<file path="config.mk">
export PLATFORM = asap7
export DESIGN_NAME = mem_access_ctrl
export DESIGN_NICKNAME = d
export VERILOG_FILES = /design/src/rtl/lc3b_pkg.sv /design/src/rtl/mem_wait_timer.sv /design/src/rtl/mem_access_ctrl.sv
export SDC_FILE = /design/constraint.sdc
export NUM_CORES = 1
export LEC_CHECK = 0
export ABC_AREA = 1
export BUFFER_PORTS_ARGS = -buffer_cell BUFx2_ASAP7_75t_R
export CORE_ASPECT_RATIO = 0.7
export CORE_MARGIN = 0.75
export CORE_UTILIZATION = 50
export CORNER = TC
export CTS_CLUSTER_SIZE = 40
export DETAILED_ROUTE_END_ITERATION = 8
export PLACE_DENSITY = 0.72
export SLEW_MARGIN = 20
export SYNTH_ARGS = -nofsm -noshare
export SYNTH_HDL_FRONTEND = slang
export SYNTH_SLANG_ARGS = --single-unit
</file>
<file path="constraint.sdc">
# times in ps, capacitances in fF
create_clock -name clk -period 280 [get_ports clk]
set_input_delay 14 -clock clk [delete_from_list [all_inputs] [get_ports clk]]
set_output_delay 14 -clock clk [all_outputs]
set_load 5 [all_outputs]
</file>
<file path="src/rtl/lc3b_pkg.sv">
// Shared LC-3b memory-path definitions.
// Holds the access-size encoding (also used by MDR_STORE), the memory access
// sequencer state encoding and the byte write-enable encodings.
package lc3b_pkg;

  // Access size as driven by the control store DATA.SIZE field.
  localparam logic DATA_BYTE = 1'b0;
  localparam logic DATA_WORD = 1'b1;

  // Memory access sequencer states.
  typedef enum logic [2:0] {
    IDLE   = 3'd0,
    ACCESS = 3'd1,
    LATCH  = 3'd2,
    DONE   = 3'd3,
    FAULT  = 3'd4
  } mac_state_e;

  // Byte write enables: bit0 = low byte, bit1 = high byte.
  localparam logic [1:0] WE_NONE = 2'b00;
  localparam logic [1:0] WE_LO   = 2'b01;
  localparam logic [1:0] WE_HI   = 2'b10;
  localparam logic [1:0] WE_BOTH = 2'b11;

  // Write-enable pattern for a write of the given size at the given MAR[0].
  function automatic logic [1:0] write_enables(input logic data_size, input logic mar0);
    if (data_size == DATA_WORD) begin
      return WE_BOTH;
    end
    return mar0 ? WE_HI : WE_LO;
  endfunction

endpackage

</file>
<file path="src/rtl/mem_wait_timer.sv">
// Wait counter for the memory ready handshake.
// Ports:
//   clk, rst_n   clock and asynchronous active-low reset
//   clr_i        synchronous clear to 0 (has priority over en_i)
//   en_i         increment by one
//   expired_o    high while the count equals MAX_WAIT-1
module mem_wait_timer #(
  parameter int unsigned MAX_WAIT = 15
) (
  input  logic clk,
  input  logic rst_n,
  input  logic clr_i,
  input  logic en_i,
  output logic expired_o
);

  logic [7:0] count_d, count_q;

  always_comb begin
    count_d = count_q;
    if (clr_i) begin
      count_d = 8'd0;
    end else if (en_i) begin
      count_d = count_q + 8'd1;
    end
  end

  always_ff @(posedge clk or negedge rst_n) begin
    if (!rst_n) begin
      count_q <= 8'd0;
    end else begin
      count_q <= count_d;
    end
  end

  assign expired_o = (count_q == 8'(MAX_WAIT - 1));

endmodule

</file>
<file path="src/rtl/mem_access_ctrl.sv">
// LC-3b memory access sequencer.
// Accepts one access request from the microsequencer, drives memory enable,
// byte write enables, the MDR input select and the MDR load strobe, waits for
// mem_ready with a bounded timeout and rejects unaligned word accesses.
// Ports:
//   clk, rst_n          clock and asynchronous active-low reset
//   req, rw, data_size, mar0   request and its captured attributes (IDLE only)
//   mem_ready           memory R handshake (sampled in ACCESS only)
//   mem_en, mem_we      memory enable and byte write enables
//   mio_en, ld_mdr      MDR input select (1 = memory) and load strobe
//   busy, done, err     status: not idle, completion pulse, error qualifier
module mem_access_ctrl
  import lc3b_pkg::*;
#(
  parameter int unsigned MAX_WAIT = 15
) (
  input  logic       clk,
  input  logic       rst_n,
  input  logic       req,
  input  logic       rw,
  input  logic       data_size,
  input  logic       mar0,
  input  logic       mem_ready,
  output logic       mem_en,
  output logic [1:0] mem_we,
  output logic       mio_en,
  output logic       ld_mdr,
  output logic       busy,
  output logic       done,
  output logic       err
);

  mac_state_e state_d, state_q;
  logic       rw_d, rw_q;
  logic       size_d, size_q;
  logic       mar0_d, mar0_q;
  logic       timer_clr, timer_en, timer_expired;

  mem_wait_timer #(
    .MAX_WAIT (MAX_WAIT)
  ) u_wait_timer (
    .clk       (clk),
    .rst_n     (rst_n),
    .clr_i     (timer_clr),
    .en_i      (timer_en),
    .expired_o (timer_expired)
  );

  // Counter is held at zero outside ACCESS so every access starts fresh.
  assign timer_clr = (state_q != ACCESS);
  assign timer_en  = (state_q == ACCESS) && !mem_ready;

  always_comb begin
    state_d = state_q;
    rw_d    = rw_q;
    size_d  = size_q;
    mar0_d  = mar0_q;
    unique case (state_q)
      IDLE: begin
        if (req) begin
          rw_d   = rw;
          size_d = data_size;
          mar0_d = mar0;
          state_d = (data_size == DATA_WORD && mar0) ? FAULT : ACCESS;
        end
      end
      ACCESS: begin
        // Ready on the final allowed cycle still completes normally.
        if (mem_ready) begin
          state_d = rw_q ? DONE : LATCH;
        end else if (timer_expired) begin
          state_d = FAULT;
        end
      end
      LATCH:   state_d = DONE;
      DONE:    state_d = IDLE;
      FAULT:   state_d = IDLE;
      default: state_d = IDLE;
    endcase
  end

  always_ff @(posedge clk or negedge rst_n) begin
    if (!rst_n) begin
      state_q <= IDLE;
      rw_q    <= 1'b0;
      size_q  <= DATA_BYTE;
      mar0_q  <= 1'b0;
    end else begin
      state_q <= state_d;
      rw_q    <= rw_d;
      size_q  <= size_d;
      mar0_q  <= mar0_d;
    end
  end

  // Outputs decode from state and captured request only, so an asynchronous
  // reset forces them all to zero immediately.
  always_comb begin
    mem_en = 1'b0;
    mem_we = WE_NONE;
    mio_en = 1'b0;
    ld_mdr = 1'b0;
    done   = 1'b0;
    err    = 1'b0;
    unique case (state_q)
      ACCESS: begin
        mem_en = 1'b1;
        if (rw_q) begin
          mem_we = write_enables(size_q, mar0_q);
        end else begin
          mio_en = 1'b1;
        end
      end
      LATCH: begin
        mio_en = 1'b1;
        ld_mdr = 1'b1;
      end
      DONE: done = 1'b1;
      FAULT: begin
        done = 1'b1;
        err  = 1'b1;
      end
      default: ;
    endcase
  end

  assign busy = (state_q != IDLE);

endmodule

</file>
**Word-level counts from Yosys, hierarchy flattened**

Index checks and enable logic that the tools add are counted.

- Register bits: 14
- Bits of input ports: 7
- Output and inout bits: 8

- Add/sub/neg operators: 1
- Eq/ne operators: 8
- Muxes and demuxes: 22
- Reductions and logical operators: 9

Operator list:

| operator | count |
|---|---|
| 8-bit 2-to-1 mux | 2 |
| 3-bit 2-to-1 mux | 4 |
| 2-bit 2-to-1 mux | 5 |
| 1-bit 2-to-1 mux | 9 |
| 3-bit case mux with 3 select lines | 1 |
| 8-bit by 1-bit adder with 8-bit output, second input constant | 1 |
| 8-bit by 4-bit == test with 1-bit output, second input constant | 1 |
| 3-bit by 2-bit == test with 1-bit output, second input constant | 2 |
| 2-bit AND reduction | 2 |
| 3-bit by 1-bit == test with 1-bit output, second input constant | 1 |
| 3-bit == test, second input constant | 1 |
| 3-bit logical NOT | 1 |
| 3-bit by 1-bit != test with 1-bit output, second input constant | 1 |
| 3-bit != test, second input constant | 1 |
| 3-bit nonzero test | 1 |
| 1-bit logical AND | 2 |
| 2-bit != test, second input constant | 1 |
| 1-bit case mux with 2 select lines | 1 |
| 2-bit nonzero test | 1 |
| 2-bit OR reduction | 1 |
| 1-bit logical NOT | 1 |

**Depth between registers and ports, before layout**

Gate-level depths: netlist of run 1.

- Word-level depth: 6
- Gate-level depth with buffers: 7
- Gate-level depth less buffers: 6

**Cells and area by module**

Synthesis of run 1 repeated with hierarchy kept, for this count alone.

- Cells, all modules: 95
- Area, all modules: 13.297 um2

Modules (own cells, without submodules):

| module | instances | cells each | area each (um2) |
|---|---|---|---|
| mem_wait_timer | 1 | 48 | 7.305 |
| mem_access_ctrl | 1 | 47 | 5.992 |

**Least setup slack after synthesis of run 1**

No wires, ideal clock.

- Kind: register to output
- Start: register state_q[1]
- End: output mio_en
- Data arrival time: 190.8 ps
- Required time: 266.0 ps
- Path slack: 75.2 ps
- Cell stages (with the launch flop): 4
- Path buffers: 0
- Cell sequence: DFFASRHQNx1 > INVx1 > AND3x4 > AO21x1

- Cells in the longest elaborated chain, start to end: 2
- Elaborated cells between the ends (all ways): 3
- Classes of those cells: 2 x eq/ne; 1 x mux

RTL lines:

| item | line | RTL |
|---|---|---|
| from (decl) | mem_access_ctrl.sv:33 | `mac_state_e state_d, state_q;` |
| from (signal assigned) | mem_access_ctrl.sv:89 | `state_q <= state_d;` |
| 3-bit by 2-bit == test with 1-bit output / 3-bit by 1-bit == test with 1-bit output (equally long branches) | mem_access_ctrl.sv:105 | `unique case (state_q)` |
| 1-bit case mux with 2 select lines (*) | mem_access_ctrl.sv:105 |  |
| to (decl) | mem_access_ctrl.sv:26 | `output logic mio_en,` |

Mark *: on every way between the ends. The rest lies on a longest branch, timed or not.

**Final worst setup path of run 1**

- Start: register state_q[0]
- End: output mem_we[1]

- Cells in the longest elaborated chain, start to end: 2

RTL lines:

| item | line | RTL |
|---|---|---|
| 3-bit by 1-bit == test with 1-bit output | mem_access_ctrl.sv:105 |  |
| 2-bit 2-to-1 mux | mem_access_ctrl.sv:105 |  |
| to (decl) | mem_access_ctrl.sv:25 | `output logic [1:0] mem_we,` |

No other way between the ends.

==> results.txt, run 1 <==
----------------------------------------------------
[Logic synthesis]
  Synthesized cell area ... about 14 sq um
  Register area share after synthesis ... around 38%
  Unique cell type count in the Yosys netlist ... 26
  Largest cells by area after synthesis ... DFFASRHQNx1_ASAP7_75t_R 38%, NAND2x1_ASAP7_75t_R 11%, NOR2x1_ASAP7_75t_R 5.6%
  Cells after synthesis ... roughly 100
  Cell taking the most area after synthesis ... DFFASRHQNx1_ASAP7_75t_R
  Seq cells post-synth ... 14
  Yosys top cell area share ... 37.6%
  Synth warn ... 1
  Post-synthesis average cell area ... 0.140 sq um

[Place]
  HPWL after DPL ... 165 microns
  Placer congestion estimate ... 0.527
  Placed cell area ... 16.0 sq um
  Count of input and output buffers ... 14
  Cell total after placement ... approximately 160

[Routing]
  Ratio of routed vias to standard cells ... 5.34
  Antenna viol nets, final ... 0
  Routed wire length on M3 ... around 94 microns
  Final Routed Wirelength ... 201 microns
  DRC errors left ... 0
  Initial detailed-routing violation count ... 24
  DR top layer ... M5
  Via Count ... 887
  Initial DRT Pass Iterations ... 2
  M4 wire len ... 16 microns
  Wire length the detailed router placed on M2 ... 83 microns
  Drt wl/cell ... 1.21 microns

[Final layout]
  Number of diodes added for antenna fixing ... 0
  Post-Route Utilization ... between 60% and 70%
  Area grow syn2layout ... 19.5%
  Fraction of layout instances using a drive strength above 1 ... 36.6%
  Filler-free cell count of the finished design ... 166
  Final non-filler cell area ... 16.9 sq um
  Net total in the final layout ... 142

[Min path]
  Hold Path Class ... primary input to asynchronous set/reset pin

[Global routing]
  Wire length of the first global-routing pass ... 349 microns
  Maximum number of pins on one net before global-route repair ... 15
  Total Routing Usage GR ... 6.28%
  Overflow left after global routing ... 0
  Vias in the first global route ... 831

[Timing]
  Unrepaired setup endpoints after global routing ... false
  Number of slew-limit violations in the final report ... 0
  Final TNS setup ... 0 ps
  Worst slew slack as a fraction of its limit ... approximately 76%
  Post-layout min period ... ~270 ps
  Final setup violating endpoints ... 0
  Highest attainable clock frequency ... 3770 MHz
  Slew at the pin with the worst max-slew slack ... 76.7 ps
  Portion of the clock cycle consumed by the worst path in the final layout ... 94.8%
  Final hold viol count ... 0
  Worst clock skew ... 3.05 ps

[Critical path]
  Cell with the largest stage delay on the worst path ... DFFASRHQNx1_ASAP7_75t_R
  Crit Path Max Fanout ... 12
  CP Capture Type ... output port
  Arrival time at the worst endpoint ... between 200 and 300 ps
  Largest delay share family, worst path ... flip-flops
  Type of the setup path with the least slack ... register to output port
  CP Cell Sequence ... INVx1 -> AND3x4 -> OA211x2 -> BUFx2
  Worst Path Required ... 266 ps
  Worst path max stage delay ... 84 ps
  Critical Path Start Type ... register
  Sum of buffers and inverters on the critical path ... 2

[Floorplan]
  Vert. Die Dim ... 5.94 microns
  Cell Rows ... 16
  Starting Density ... 51.7%
  Core region area ... 27.3 sq um
  IO Pins ... 15
  Die span in x ... 7.85 microns
  Die area ... 46.6 sq um

[CTS]
  Total of cells resized after clock tree synthesis ... 0
  H-Tree Level Count ... 1
  CTS sink count ... 14
  Later-pin clock latency in the skew report ... roughly 43 ps
  Clk pin slew, worst setup/hold paths ... roughly 27 ps
  Total CTS buffers ... 3
  TritonCTS clock tree ... done
  Bufs on Longest Clock Path ... 2
  Root Buffer ... BUFx2_ASAP7_75t_R

[Flow run]
  Maximum Capacitance Violations ... 0

[Pwr]
  Total leakage power ... 11.1 nW
  Cell area power density ... 19100 nW/um^2
  Total Power ... 0.321 mW
  Max VDD drop ... 0.00301 V

[Outcome]
  Run status ... finished, final reports clean

----------------------------------------------------
==> path summary, 6_finish.rpt <==
kind                       cells past startpoint                      end               startpoint  slack, ps
hold / removal                                 3  u_wait_timer.count_q[1]                    rst_n          1
min in group clk                               2               state_q[1]                mem_ready          6
hold reg to reg                                1  u_wait_timer.count_q[6]  u_wait_timer.count_q[6]         63
max in group asynchronous                      3                     rw_q                    rst_n        258
setup reg to reg                               4  u_wait_timer.count_q[5]  u_wait_timer.count_q[0]         75
setup / recovery                               4                mem_we[1]               state_q[0]         15
==> per-stage QoR <==
stage | worst slack (ps) | hold slack, ps
finish | 14.7 | 1.16
CTS | 5.71 | 1.49
global route | 4.75 | 0.759
global placement | 60.5 | 22.7
floorplan | 75.2 | -7.16
detailed placement | 57.9 | 22.9
==> timing repair <==
| item | 4_1_cts | 5_1_grt |
|---|---|---|
| setup endpoints to repair | 0 | 2 |
| hold endpoints to repair | 17 | 0 |
| hold buffers | 5 | 0 |
| setup buffers | 0 | 1 |
==> tightest hold or removal path, cell delays in order <==
cell	delay, ps
BUFx2_ASAP7_75t_R	13
BUFx2_ASAP7_75t_R	15
BUFx2_ASAP7_75t_R	37
==> sequential cells by signal, summed over array words and instances, names as in the netlist <==
register              flops
rw_q                      1
u_wait_timer.count_q      8
mar0_q                    1
size_q                    1
state_q                   3
==> power by group <==
| part | internal (mW) | switching (mW) | total [mW] | leakage (nW) |
|---|---|---|---|---|
| registers | 0.0659 | 0.0231 | 0.0890 | 2.20 |
| logic | 0.0785 | 0.111 | 0.190 | 8.51 |
| clock network | 0.0229 | 0.0195 | 0.0424 | 0.443 |
==> cell families after synthesis <==
kind of cell    after synthesis  synth area share [%]
buf+inv                      18                  8.79
simple gates                 46                  36.0
flops                        14                  37.6
other cells                   1                 0.310
compound gates               21                  16.1
xor+xnor                      1                  1.14
==> placed cells by master, fill, tap and decap left out <==
cell and n:
AND2x2_ASAP7_75t_R 2, AND3x1_ASAP7_75t_R 3, AND3x2_ASAP7_75t_R 1, AND3x4_ASAP7_75t_R 3
AO21x1_ASAP7_75t_R 3, AOI21x1_ASAP7_75t_R 4, BUFx2_ASAP7_75t_R 22, BUFx3_ASAP7_75t_R 1
BUFx8_ASAP7_75t_R 1, DFFASRHQNx1_ASAP7_75t_R 14, INVx1_ASAP7_75t_R 13, INVx2_ASAP7_75t_R 1
NAND2x1_ASAP7_75t_R 17, NAND2x2_ASAP7_75t_R 4, NAND3x1_ASAP7_75t_R 1, NOR2x1_ASAP7_75t_R 9
NOR2x2_ASAP7_75t_R 3, NOR3x2_ASAP7_75t_R 1, OA211x2_ASAP7_75t_R 2, OA21x2_ASAP7_75t_R 6
OAI21x1_ASAP7_75t_R 6, OR2x2_ASAP7_75t_R 1, OR3x1_ASAP7_75t_R 1, TIEHIx1_ASAP7_75t_R 14
XNOR2x2_ASAP7_75t_R 1
==> Yosys cell counts (all sizes together) <==
cell type and number:
AND3 7, NAND2 21, OR2 1, AOI21 4, AND2 2, AO21 3, NAND3 1, INV 14
OR3 1, BUF 4, NOR3 1, NOR2 12, TIEHI 1, XNOR2 1, OA21 6, DFFASRHQN 14
OA211 2, OAI21 6
==> final cells by class <==
cell class                 count  area, sq um
multi-input combinational     68         7.51
tap                           32        0.933
tie                           14        0.612
sequential                    14         5.31
clock buffer                   4        0.394
fill                         146         10.4
inverter                      14        0.627
timing repair buffer          20         1.47
==> metal layers <==
layer | vias to the layer above | track usage (%)
M6 | 0 | 0
M7 | - | 0
M3 | 48 | 11.2
M1 | 367 | -
M2 | 460 | 14.7
M5 | 0 | 1.87
M4 | 12 | 3.24
(Power assumes the default switching activity.)
==> run 2: changes to the inputs <==
GPL_TIMING_DRIVEN = 1   (was default)
PLACE_DENSITY = default   (was 0.72)
PLACE_DENSITY_LB_ADDON = 0.08   (was default)
==> results.txt, run 2 (synthesized netlist as in run 1, its figures left out) <==
----------------------------------------------------
[Routing]
  Routed wire length on M3 ... 95 microns (was 94 microns)
  Drt wl/cell ... 1.20 microns (was 1.21 microns)
  Via Count ... 911 (was 887)
  Initial detailed-routing violation count ... 14 (was 24)
  Antenna viol nets, final ... 0 (unchanged)
  M4 wire len ... 12 microns (was 16 microns)
  Initial DRT Pass Iterations ... 3 (was 2)
  Ratio of routed vias to standard cells ... 5.46 (was 5.34)
  Final Routed Wirelength ... 201 microns (unchanged)
  DRC errors left ... 0 (unchanged)
  Wire length the detailed router placed on M2 ... 83 microns (unchanged)

[Pwr]
  Total leakage power ... 11.3 nW (was 11.1 nW)
  Max VDD drop ... 0.00301 V (about the same)
  Cell area power density ... 19100 nW/um^2 (about the same)
  Total Power ... 0.324 mW (was 0.321 mW)

[CTS]
  Total of cells resized after clock tree synthesis ... 0 (unchanged)
  Bufs on Longest Clock Path ... 2 (unchanged)
  CTS sink count ... 14 (unchanged)
  H-Tree Level Count ... 1 (unchanged)
  Total CTS buffers ... 3 (unchanged)
  Root Buffer ... BUFx2_ASAP7_75t_R (unchanged)
  TritonCTS clock tree ... done (unchanged)
  Later-pin clock latency in the skew report ... 43 ps (about the same)
  Clk pin slew, worst setup/hold paths ... 26 ps (was 27 ps)

[Final layout]
  Fraction of layout instances using a drive strength above 1 ... 37.0% (was 36.6%)
  Filler-free cell count of the finished design ... 167 (was 166)
  Commonest cells after routing, fill and taps aside ... 22 x BUFx2_ASAP7_75t_R, 17 x NAND2x1_ASAP7_75t_R, 14 x DFFASRHQNx1_ASAP7_75t_R, 14 x TIEHIx1_ASAP7_75t_R, 13 x INVx1_ASAP7_75t_R (unchanged)
  Flip-flop count of the largest register after layout ... 8 (unchanged)
  Largest registers ... u_wait_timer.count_q (8), state_q (3) (unchanged)
  Most common cell after layout, fill and taps aside ... BUFx2_ASAP7_75t_R (unchanged)
  Number of diodes added for antenna fixing ... 0 (unchanged)
  Area grow syn2layout ... 20.2% (was 19.5%)
  Most flops, register ... u_wait_timer.count_q (unchanged)
  Net total in the final layout ... 143 (was 142)
  Fill cell count ... 150 (was 146)

[Timing]
  Highest attainable clock frequency ... 3770 MHz (about the same)
  Worst clock skew ... 2.94 ps (was 3.05 ps)
  Hold WS ... 0.827 ps (was 1.16 ps)
  Post-layout min period ... 265 ps (about the same)
  Final setup violating endpoints ... 0 (unchanged)
  Final hold viol count ... 0 (unchanged)
  Number of slew-limit violations in the final report ... 0 (unchanged)
  Slew at the pin with the worst max-slew slack ... 74.4 ps (was 76.7 ps)
  Final TNS setup ... 0 ps (unchanged)
  Portion of the clock cycle consumed by the worst path in the final layout ... 94.8% (about the same)
  Worst slew slack as a fraction of its limit ... 76.7% (was 76.0%)
  Unrepaired setup endpoints after global routing ... false (unchanged)

[Floorplan]
  Die area ... 46.6 sq um (unchanged)
  Core region area ... 27.3 sq um (unchanged)
  IO Pins ... 15 (unchanged)
  Cell Rows ... 16 (unchanged)
  Vert. Die Dim ... 5.94 microns (unchanged)
  Die span in x ... 7.85 microns (unchanged)
  Starting Density ... 51.7% (unchanged)

[Flow run]
  Maximum Capacitance Violations ... 0 (unchanged)

[Place]
  HPWL after DPL ... 163 microns (was 165 microns)
  Placer congestion estimate ... 0.526 (was 0.527)
  Cell total after placement ... 156 (unchanged)
  Count of input and output buffers ... 14 (unchanged)

[Critical path]
  Crit Path Max Fanout ... 12 (unchanged)
  Type of the setup path with the least slack ... register to output port (unchanged)
  CP Capture Type ... output port (unchanged)
  Arrival time at the worst endpoint ... 251 ps (about the same)
  Critical Path Start Type ... register (unchanged)
  Worst Path Required ... 266 ps (about the same)

[Outcome]
  Run status ... finished, final reports clean (unchanged)

[Global routing]
  Total Routing Usage GR ... 6.28% (unchanged)
  Wire length of the first global-routing pass ... 354 microns (was 349 microns)
  Overflow left after global routing ... 0 (unchanged)
  Vias in the first global route ... 825 (was 831)
  Maximum number of pins on one net before global-route repair ... 15 (unchanged)

[Min path]
  Hold Path Class ... primary input to asynchronous set/reset pin (unchanged)

----------------------------------------------------
-- run 2: cell count changes in the layout (fill, tap and decap cells not counted) --
| cell | previous run | this run |
|---|---|---|
| BUFx3_ASAP7_75t_R | 1 | 2 |
-- run 2: critical path, stage by stage (launching register included) --
cell and delay (ps):
DFFASRHQNx1_ASAP7_75t_R 86, AND3x4_ASAP7_75t_R 53, OA211x2_ASAP7_75t_R 40, BUFx2_ASAP7_75t_R 28
-- run 2: worst paths after layout --
kind	start	slack, ps	cells after the start	to
worst max-delay path	state_q[2]	15	3	mem_we[0]
worst min-delay path	rst_n	0.8	3	u_wait_timer.count_q[7]
min in group clk	mem_ready	6	2	state_q[1]
max in group asynchronous	rst_n	259	3	rw_q
worst max register to register	u_wait_timer.count_q[0]	75	4	u_wait_timer.count_q[5]
worst min register to register	u_wait_timer.count_q[6]	64	1	u_wait_timer.count_q[6]
-- run 2: area by class of cell --
cell class              instances  area (sq um)  share of cell area, %
clock buffers                   4         0.394                   2.32
repair buffers                 21          1.56                   9.21
inverters                      14         0.627                   3.70
tie cells                      14         0.612                   3.61
well taps                      32         0.933                   5.51
flip-flops and latches         14          5.31                   31.3
multi-input cells              68          7.51                   44.3
-- run 2: what timing repair did --
action | CTS | global route
setup endpoints to repair | 0 | 2
hold buffers | 5 | 0
hold endpoints to repair | 17 | 0
setup buffers | 0 | 2
-- run 2: routing by layer --
layer | vias up | global-route usage, % | part of all wire [%]
M6 | 0 | 0 | 0
M4 | 16 | 2.59 | 6.0
M2 | 494 | 14.6 | 41
M7 | - | 0 | 0
M5 | 0 | 2.65 | 4.0
M1 | 369 | - | -
M3 | 32 | 11.2 | 47
-- run 2: metrics by stage --
| stage | utilization [%] | instance area [sq um] | setup slack (ps) |
|---|---|---|---|
| global placement | 58.7 | 16.0 | 60.1 |
| floorplan | - | 14.7 | 75.2 |
| CTS | 61.4 | 16.8 | 5.12 |
| detailed placement | 58.7 | 16.0 | 57.3 |
| global route | 62.1 | 16.9 | 7.52 |
| finish | 62.1 | 16.9 | 14.5 |
-- run 2: where the power goes --
part	total, mW	switching (mW)	internal (mW)
sequential	0.0868	0.0210	0.0658
combinational	0.194	0.114	0.0805
clock	0.0427	0.0198	0.0229
total	0.324	0.155	0.169
